--- config.mk ---
export PLATFORM = ihp-sg13g2
export DESIGN_NAME = ram_burst_ctrl
export DESIGN_NICKNAME = d
export VERILOG_FILES = /design/src/rtl/ram_burst_ctrl.sv
export SDC_FILE = /design/constraint.sdc
export NUM_CORES = 1
export LEC_CHECK = 0
export BUFFER_PORTS_ARGS = -buffer_cell sg13g2_buf_2
export CAP_MARGIN = 10
export CORE_MARGIN = 20
export CORE_UTILIZATION = 46
export DETAILED_ROUTE_END_ITERATION = 8
export PLACE_DENSITY_LB_ADDON = 0.3
export SLEW_MARGIN = 15
export SYNTH_ARGS = -nofsm -noshare
export SYNTH_HDL_FRONTEND = slang
export SYNTH_SLANG_ARGS = --single-unit
--- constraint.sdc ---
create_clock -name clk -period 1.6 [get_ports clk]
set_clock_uncertainty 0.1 [all_clocks]
set_input_delay 0.08 -clock clk [delete_from_list [all_inputs] [get_ports clk]]
set_output_delay 0.08 -clock clk [all_outputs]
set_load 0.02 [all_outputs]
--- src/rtl/ram_burst_ctrl.sv ---
// Burst controller in front of a 128x4 single-port RAM: accepts read/write burst
// commands and streams beats over independent valid/ready write and read channels.
module ram_burst_ctrl #(
  parameter int ADDR_W = 7,
  parameter int DATA_W = 4,
  parameter int LEN_W  = 4
) (
  input  logic              clk,
  input  logic              rst_n,
  input  logic              cmd_valid,
  output logic              cmd_ready,
  input  logic              cmd_write,
  input  logic [ADDR_W-1:0] cmd_addr,
  input  logic [LEN_W-1:0]  cmd_len,
  input  logic [DATA_W-1:0] wr_data,
  input  logic              wr_valid,
  output logic              wr_ready,
  output logic [DATA_W-1:0] rd_data,
  output logic              rd_valid,
  input  logic              rd_ready,
  output logic              busy,
  output logic              done,
  output logic              ram_en,
  output logic              ram_rw,
  output logic [ADDR_W:0]   ram_addr,
  output logic [DATA_W-1:0] ram_din,
  input  logic [DATA_W-1:0] ram_dout
);

  typedef enum logic [2:0] {
    IDLE,
    WRITE,
    RD_ISSUE,
    RD_CAPT,
    RD_HOLD,
    DONE
  } state_e;

  state_e              state_q, state_d;
  logic [ADDR_W-1:0]   cur_addr_q, cur_addr_d;
  logic [LEN_W-1:0]    beats_left_q, beats_left_d;
  logic [DATA_W-1:0]   rd_data_q, rd_data_d;

  // NOTE: non-blocking assignments so every register samples pre-edge values.
  always_ff @(posedge clk) begin
    if (!rst_n) begin
      state_q      <= IDLE;
      cur_addr_q   <= '0;
      beats_left_q <= '0;
      rd_data_q    <= '0;
    end else begin
      state_q      <= state_d;
      cur_addr_q   <= cur_addr_d;
      beats_left_q <= beats_left_d;
      rd_data_q    <= rd_data_d;
    end
  end

  // NOTE: every output gets a default first, so no path through the case infers a latch.
  always_comb begin
    state_d      = state_q;
    cur_addr_d   = cur_addr_q;
    beats_left_d = beats_left_q;
    rd_data_d    = rd_data_q;
    cmd_ready    = 1'b0;
    busy         = 1'b1;
    done         = 1'b0;
    wr_ready     = 1'b0;
    rd_valid     = 1'b0;
    ram_en       = 1'b0;
    ram_rw       = 1'b0;

    unique case (state_q)
      IDLE: begin
        cmd_ready = 1'b1;
        busy      = 1'b0;
        if (cmd_valid) begin
          cur_addr_d   = cmd_addr;
          beats_left_d = cmd_len;
          state_d      = cmd_write ? WRITE : RD_ISSUE;
        end
      end
      WRITE: begin
        wr_ready = 1'b1;
        ram_en   = wr_valid;
        ram_rw   = 1'b1;
        if (wr_valid) begin
          if (beats_left_q == '0) begin
            state_d = DONE;
          end else begin
            cur_addr_d   = cur_addr_q + ADDR_W'(1);
            beats_left_d = beats_left_q - LEN_W'(1);
          end
        end
      end
      RD_ISSUE: begin
        ram_en  = 1'b1;
        state_d = RD_CAPT;
      end
      RD_CAPT: begin
        // RAM data_out became valid at the RD_ISSUE edge; capture it for the read channel.
        rd_data_d = ram_dout;
        state_d   = RD_HOLD;
      end
      RD_HOLD: begin
        rd_valid = 1'b1;
        if (rd_ready) begin
          if (beats_left_q == '0) begin
            state_d = DONE;
          end else begin
            cur_addr_d   = cur_addr_q + ADDR_W'(1);
            beats_left_d = beats_left_q - LEN_W'(1);
            state_d      = RD_ISSUE;
          end
        end
      end
      DONE: begin
        done    = 1'b1;
        state_d = IDLE;
      end
      default: state_d = IDLE;
    endcase
  end

  assign ram_addr = {1'b0, cur_addr_q};
  assign ram_din  = wr_data;
  assign rd_data  = rd_data_q;

endmodule
# After elaboration in Yosys (flattened, before gate mapping)
# Index checks and enable logic that the tools add are counted.
[word_totals]
ff_bits = 18
inputBits = 25
output_inout_bits = 23
[op_classes]
add_sub_neg = 2
n_eq_ne = 9
mux = 23
n_reduce_logical = 5
[ops]
columns = ["cell", "n"]
rows = [
  ["7-bit 2-to-1 mux", 4],
  ["7-bit case mux with 3 select lines", 1],
  ["4-bit 2-to-1 mux", 4],
  ["3-bit 2-to-1 mux", 5],
  ["3-bit case mux with 5 select lines", 1],
  ["4-bit case mux with 3 select lines", 1],
  ["2-bit inequality test, second input constant", 4],
  ["4-bit AND reduction", 2],
  ["7-bit by 1-bit adder with 7-bit output, second input constant", 1],
  ["3-bit by 2-bit == test with 1-bit output, second input constant", 2],
  ["3-bit == test, second input constant", 2],
  ["1-bit 2-to-1 mux", 5],
  ["4-bit logical NOT", 1],
  ["4-bit by 1-bit subtractor with 4-bit output, second input constant", 1],
  ["3-bit by 1-bit == test with 1-bit output, second input constant", 1],
  ["3-bit logical NOT", 1],
  ["3-bit nonzero test", 1],
  ["2-bit 2-to-1 mux", 1],
  ["1-bit case mux with 2 select lines", 1],
]

# Longest topological paths before layout
# Gate-level depths: netlist of the first run.
[logic_depth]
ltp_word = 4
mapped_depth = 7
depth_no_buf = 5

# Worst setup path after synthesis of the first run
# Ideal clock, no wire load.
[synth_path]
path_type = "flip-flop to flip-flop"
start = "register state_q[2]"
end = "register beats_left_q[2]"
setup_ns = 0.115
arrival_ns = 0.922
required_time_ns = 1.385
setup_slack_ns = 0.463
path_stages_with_launch = 8
path_buffers = 2
path_cell_list = "dfrbpq_1 buf_8 nor2b_2 a22oi_1 or2_1 buf_4 nor4_2 or2_1"
[synth_via]
elab_chain_len = 3
elab_cells_between_ends = 9
classes_between = "eq/ne: 5; mux: 1; reduce/logical: 3"
[synth_lines]
columns = ["item", "line", "text"]
rows = [
  ["start: declaration", "39", "state_e state_q, state_d;"],
  ["start signal: assignment", "52", "state_q <= state_d;"],
  ["3-bit == test, or another cell as far along", "73", "unique case (state_q)"],
  ["2-bit inequality test (no source line) / 3-bit nonzero test (equally long branches)", "--", ""],
  ["4-bit AND reduction (no source line)", "--", ""],
  ["end signal: assignment", "54", "beats_left_q <= beats_left_d;"],
  ["end: declaration", "41", "logic [LEN_W-1:0] beats_left_q, beats_left_d;"],
]
# Several ways; a longest one is shown, not always the timed one.
# A chain may end at the register's enable or synchronous reset.

# Final worst setup path of the first run
[layout_path]
start = "register state_q[2]"
end = "register state_q[0]"
[layout_via]
elab_chain_len = 3
elab_cells_between_ends = 11
classes_between = "eq/ne: 8; mux: 1; reduce/logical: 2"
[layout_lines]
columns = ["item", "line"]
rows = [
  ["3-bit by 1-bit == test with 1-bit output, or another cell as far along", "73"],
  ["2-bit inequality test (no source line)", "--"],
  ["4-bit AND reduction (no source line)", "--"],
]
# Several ways; a longest one is shown, not always the timed one.

==> impl_metrics.yaml, run 1 <==
sta:
  final_count_of_hold_timing_violations: 0
  setup_repair_after_global_routing_missed_its_margin: "no"
  drv_fanout: 0
  slew-limit-headroom_pct: 88.27
  timing.final.max_slew_violations: 0
  fmax_ghz: 0.6586
  total_negative_slack_for_setup_checks_ns: 0
  hold-worst-slack_ns: 0.01182
  finalWorstPathRequiredPeriod_ns: 1.518
  layout_worst_path_cycle_share_pct: 94.89
  timing_worst_slew_pin_value_ns: 0.2941
  report.final.setup_viol: 0
cts:
  tritoncts.num_buffers: 5
  tritoncts_num_sinks: 18
  htreeDepth: 2
  post-cts-setup-buffer-count: 0
  cts_tree: "done"
  clk_transition_reported_paths_ns: 0.04
  cts_buffer_depth: 2
  cts.root.buffer_cell: "sg13g2_buf_4"
  clock_latency_ns: 0.19
route:
  wl_metal2_um: 2847
  drc: 0
  detail_route.vias_per_cell: 5.898
  detail_route.wirelength_um: 5370
  detail_route.iter0.violations: 138
  detailedRoute.firstPassIterationCount: 4
  vias: 1327
  dr_wl_metal4_um: 294
  wire_per_inst_um: 23.87
  residual_antenna_violating_net_count_after_detailed_routing: 0
  metal3_length_um: 2211
power:
  power.density_nw_per_um2: 828.5
  vdd_drop_max_v: 0.005937
  p_leak_nw: 113.4
setup_path:
  crit_path_max_incr_delay_ns: 0.26
  crit_chain: "buf_1 -> buf_1 -> inv_1 -> or3_1 -> a21oi_1 -> nor2_1 -> a221oi_1"
  cp_data_required_time_ns: 1.54
  worst_setup_path_end_kind: "flop"
  crit_path_max_fanout: 6
  timing.critical_path.max_delay_family: "buffers and inverters"
  timing.critical_path.from_type: "flop"
  critical_path.slowest_cell: "sg13g2_dfrbpq_1"
  path_class: "flop to flop"
  cp_data_arrival_time_ns: 1.45
  crit_buf_inv: 3
  worst_path_most_repeated_cell: "sg13g2_buf_1"
synthesis:
  synthFlopType: "sg13g2_dfrbpq_1"
  synth.top_cell.area_share_pct: 39.01
  yosys.cell_count.top_type: "sg13g2_a21oi_1"
  ys_seq_area_share_pct: 39.01
  synth_area_leader_cell: "sg13g2_dfrbpq_1"
  post_synth_inst_count: 162
  ys_top_cells_by_area: "sg13g2_dfrbpq_1, sg13g2_a21oi_1, sg13g2_o21ai_1, sg13g2_buf_1, sg13g2_nor2_1"
  synth_seq_cells: 18
  syn-mean-instance-area_um2: 13.96
  warnings_synthesis: 1
  ys_top_cells_by_count: "sg13g2_a21oi_1, sg13g2_dfrbpq_1, sg13g2_o21ai_1"
  synth_cell_types: 30
  mappedNetlistArea_um2: 2261
die:
  chipHeight_um: 110.1
  rows: 17
  initial_core_util_pct: 50.55
  design.die.area_um2: 12120
  ios: 48
  core_area_um2: 4473
  die_w_um: 110.1
  nWellTaps: 0
layout:
  register_area_um2: 881.8
  layout.nets: 250
  multi_input_comb_area_um2: 1183
  synthToLayoutAreaGrowth_pct: 25.36
  share_of_layout_cells_above_drive_strength_1_pct: 22.22
  antenna_cells: 0
  layout_filler_cell_count: 259
grt:
  antenna_found_initial: 0
  grt_start_max_net_pins: 9
  gr-usage-all-layers_pct: 6.322
  grt_first_pass_wirelength_um: 8316
  first_global_vias: 1280
  grt-ovfl-total: 0
job:
  cap_viol_max_count: 0
min_path:
  worstHoldPathType: "input pin to flop"
place:
  dp_hpwl_um: 4320
  gpl.final_weighted_congestion: 0.5163
  placement.io_buffers: 38
run_status:
  status: "finished, final reports clean"
==> worst register-to-register path, stage by stage, from the launching register on <==
cell,delay [ns]
sg13g2_dfrbpq_1,0.26
sg13g2_buf_1,0.17
sg13g2_buf_1,0.15
sg13g2_inv_1,0.11
sg13g2_or3_1,0.17
sg13g2_a21oi_1,0.16
sg13g2_nor2_1,0.07
sg13g2_a221oi_1,0.18
==> per-stage QoR <==
stage,total power [W],util [%],setup WS [ns],std cells,area [um^2]
after global placement,0.002053,59.68,0.1765,213,2669
final,0.002348,63.37,0.08169,225,2834
after detailed placement,0.002108,59.68,0.1169,213,2669
after CTS,0.002346,63.37,0.1078,225,2834
after floorplan,0.001787,-,0.4626,179,2384
after global routing,0.002510,63.37,0.001082,225,2834
==> cell families (layout without fill, tap and decap cells) <==
group / Yosys count / after routing / synth area share [%]
AND/OR/NAND/NOR: 70 / 70 / 29.05
AO/OA/AOI/OAI: 44 / 44 / 19.42
buffers and inverters: 23 / 69 / 8.026
flip-flops: 18 / 18 / 39.01
multiplexers: 4 / 4 / 3.210
other: 2 / 19 / 0.6421
XOR/XNOR: 1 / 1 / 0.6421
==> timing repair <==
action	4_1_cts	5_1_grt
endpoints found under the hold margin	5	0
resized for setup	0	0
hold buffers	5	0
==> registers in the layout (all words and copies together), names as in the netlist <==
name          cells
cur_addr_q        7
beats_left_q      4
rd_data           4
state_q           3
==> where the power goes <==
| group | switching [W] | internal (W) |
|---|---|---|
| registers | 0.0000995 | 0.000813 |
| logic | 0.000724 | 0.000487 |
| clock network | 0.000106 | 0.000118 |
==> cell type report <==
class | instances | area share, %
multi-input cells | 119 | 41.74
clock inverters | 2 | 0.3841
tie cells | 19 | 4.866
repair buffers | 53 | 17.61
flip-flops and latches | 18 | 31.11
inverters | 9 | 1.729
clock buffers | 5 | 2.561
==> metal layers <==
layer	vias to the layer above	part of all wire, %	GRT usage [%]
Metal2	602	53	16.97
Metal4	4	5.5	0.3142
Metal5	-	0.32	0
Metal1	673	-	-
Metal3	48	41	9.069
==> layout by cell type, fill, tap and decap left out, types with 2 or more instances in the layout <==
cell type             instances
sg13g2_dlygate4sd3_1          5
sg13g2_a21oi_1               20
sg13g2_buf_4                  5
sg13g2_nor2_1                11
sg13g2_a22oi_1                4
sg13g2_buf_2                 38
sg13g2_nand3b_1               2
sg13g2_tiehi                 18
sg13g2_nand2_1                9
sg13g2_and2_1                 3
sg13g2_nor2b_1                7
sg13g2_a21o_1                 6
sg13g2_nor4_2                 2
sg13g2_inv_1                 11
sg13g2_o21ai_1               12
sg13g2_buf_1                 10
sg13g2_nor2_2                 4
sg13g2_dfrbpq_1              18
sg13g2_nand3_1                8
sg13g2_a221oi_1               2
sg13g2_and3_1                 2
sg13g2_nand2b_1               8
sg13g2_or2_1                  4
sg13g2_mux2_1                 4
sg13g2_nor3_1                 6
==> final timing paths <==
| kind | from | depth (start not counted) | endpoint | slack, ns |
|---|---|---|---|---|
| setup / recovery | state_q[2] | 7 | state_q[0] | 0.08 |
| hold / removal | rst_n | 3 | cur_addr_q[1] | 0.01 |
| setup reg to reg | state_q[2] | 7 | state_q[0] | 0.08 |
| hold reg to reg | rd_data[3] | 2 | rd_data[3] | 0.20 |
(Power assumes the default switching activity.)
==> run 2, diff against run 1 <==
==> constraint.sdc (replaced) <==
create_clock -name clk -period 1.6 [get_ports clk]
set_clock_uncertainty 0.1 [all_clocks]
set_input_delay 0.08 -clock clk [delete_from_list [all_inputs] [get_ports clk]]
set_output_delay 0.08 -clock clk [all_outputs]
set_load 0.1 [all_outputs]
==> impl_metrics.yaml, run 2 (synthesis results as in run 1) <==
power:
  power.density_nw_per_um2: 986.9
  p_leak_nw: 114.1
  totalPowerFinal_w: 0.002813
  vdd_drop_max_v: 0.01300
route:
  wl_metal2_um: 2575
  detailedRoute.firstPassIterationCount: 4
  vias: 1285
  detail_route.vias_per_cell: 5.686
  residual_antenna_violating_net_count_after_detailed_routing: 0
  detail_route.iter0.violations: 64
  detail_route.wirelength_um: 5008
  wire_per_inst_um: 22.16
  dr_wl_metal4_um: 135
  metal3_length_um: 2297
  drc: 0
sta:
  setup_repair_after_global_routing_missed_its_margin: "no"
  fmax_ghz: 0.7238
  finalWorstPathRequiredPeriod_ns: 1.382
  timing.final.max_slew_violations: 0
  timing_worst_slew_pin_value_ns: 0.2503
  layout_worst_path_cycle_share_pct: 86.35
  slew-limit-headroom_pct: 90.02
  report.final.setup_viol: 0
  drv_fanout: 0
  final_count_of_hold_timing_violations: 0
  total_negative_slack_for_setup_checks_ns: 0
setup_path:
  crit_path_max_incr_delay_ns: 0.25
  worst_setup_path_end_kind: "flop"
  crit_path_max_fanout: 7
  cp-startpoint: "state_q[2]"
  timing.critical_path.from_type: "flop"
  path_class: "flop to flop"
  critical_path.slowest_cell: "sg13g2_dfrbpq_1"
  cp_data_arrival_time_ns: 1.35
  cp_data_required_time_ns: 1.57
  timing.rr.start: "state_q[2]"
  crit_chain: "buf_1 -> xnor2_1 -> nor2_2 -> buf_1 -> mux2_1 -> nand2_1 -> a21oi_1"
  worst_path_most_repeated_cell: "sg13g2_buf_1"
layout:
  post_layout_instance_area_um2: 2850
  final_common_cell: "sg13g2_buf_2"
  synthToLayoutAreaGrowth_pct: 26.08
  share_of_layout_cells_above_drive_strength_1_pct: 23.01
  antenna_cells: 0
  registers.top_by_ff_count: "cur_addr_q"
  final_cell_mix: "sg13g2_buf_2, sg13g2_a21oi_1, sg13g2_dfrbpq_1, sg13g2_tiehi, sg13g2_o21ai_1"
  largest_reg_flops: 7
  layout.nets: 251
min_path:
  worstHoldPathType: "input pin to flop"
  hold_start: "rst_n"
cts:
  post-cts-setup-buffer-count: 0
  cts_buffer_depth: 2
  clk_transition_reported_paths_ns: 0.04
  post_cts.resized_instances: 0
  tritoncts.num_buffers: 5
  htreeDepth: 2
  cts_tree: "done"
  clock_latency_ns: 0.19
  tritoncts_num_sinks: 18
  cts.root.buffer_cell: "sg13g2_buf_4"
die:
  design.die.area_um2: 12120
  chipHeight_um: 110.1
  core_area_um2: 4473
  initial_core_util_pct: 50.55
  die_w_um: 110.1
  nWellTaps: 0
  rows: 17
  ios: 48
grt:
  grt-ovfl-total: 0
  antenna_found_initial: 0
  grt_start_max_net_pins: 9
  first_global_vias: 1320
  gr-usage-all-layers_pct: 6.069
  grt_first_pass_wirelength_um: 8172
place:
  dpl_cell_area_um2: 2685
  dp_hpwl_um: 3959
  placement.io_buffers: 38
  gpl.final_weighted_congestion: 0.5237
run_status:
  status: "finished, final reports clean"
job:
  cap_viol_max_count: 0
-- run 2: final timing paths --
path	end	slack, ns	depth (start not counted)
worst min-delay path	cur_addr_q[1]	0.009	3
worst max register to register	cur_addr_q[3]	0.22	7
worst max-delay path	cur_addr_q[3]	0.22	7
worst min register to register	rd_data[1]	0.20	2
-- run 2: area by class of cell --
cell class | count | area (um^2)
Fill cell | 253 | 1622
Multi-Input combinational cell | 119 | 1190
Sequential cell | 18 | 881.8
Timing Repair Buffer | 54 | 506.2
Tie cell | 19 | 137.9
Clock buffer | 5 | 72.58
Inverter | 9 | 50.80
Clock inverter | 2 | 10.89
-- run 2: report_power, final --
| part | internal (W) | total (W) | switching, W |
|---|---|---|---|
| combinational | 0.000501 | 0.00168 | 0.00118 |
| clock | 0.000118 | 0.000223 | 0.000105 |
| sequential | 0.000813 | 0.000912 | 0.0000985 |
-- run 2: timing repair --
item | 4_1_cts | 5_1_grt
hold buffers | 5 | 0
hold endpoints to repair | 5 | 0
setup endpoints to repair | 0 | 0
-- run 2: critical path, delay by kind of cell (launching register included) --
kind	cells	cell delay, ns
buffers and inverters	2	0.30
DFF	1	0.25
and+or+nand+nor	2	0.22
muxes	1	0.19
xor gates and xnor gates	1	0.15
AOI/OAI and AO/OA	1	0.06
-- run 2: metal layers --
metal,vias up,track usage (%),part of all wire [%]
Metal5,-,0,0
Metal4,0,0.1178,2.7
Metal3,35,9.838,46
Metal2,578,14.96,51
Metal1,672,-,-
-- run 2: through the flow --
stage / std cells / hold slack, ns / utilization [%] / setup WS [ns]
6_report: 226 / 0.009425 / 63.73 / 0.2184
5_1_grt: 226 / 0.01751 / 63.73 / 0.1088
4_1_cts: 226 / 0.007266 / 63.73 / 0.2355
3_5_place_dp: 214 / 0.06040 / 60.04 / 0.2533
3_3_place_gp: 214 / 0.06040 / 60.04 / 0.3203
2_1_floorplan: 179 / 0.06707 / - / 0.06258
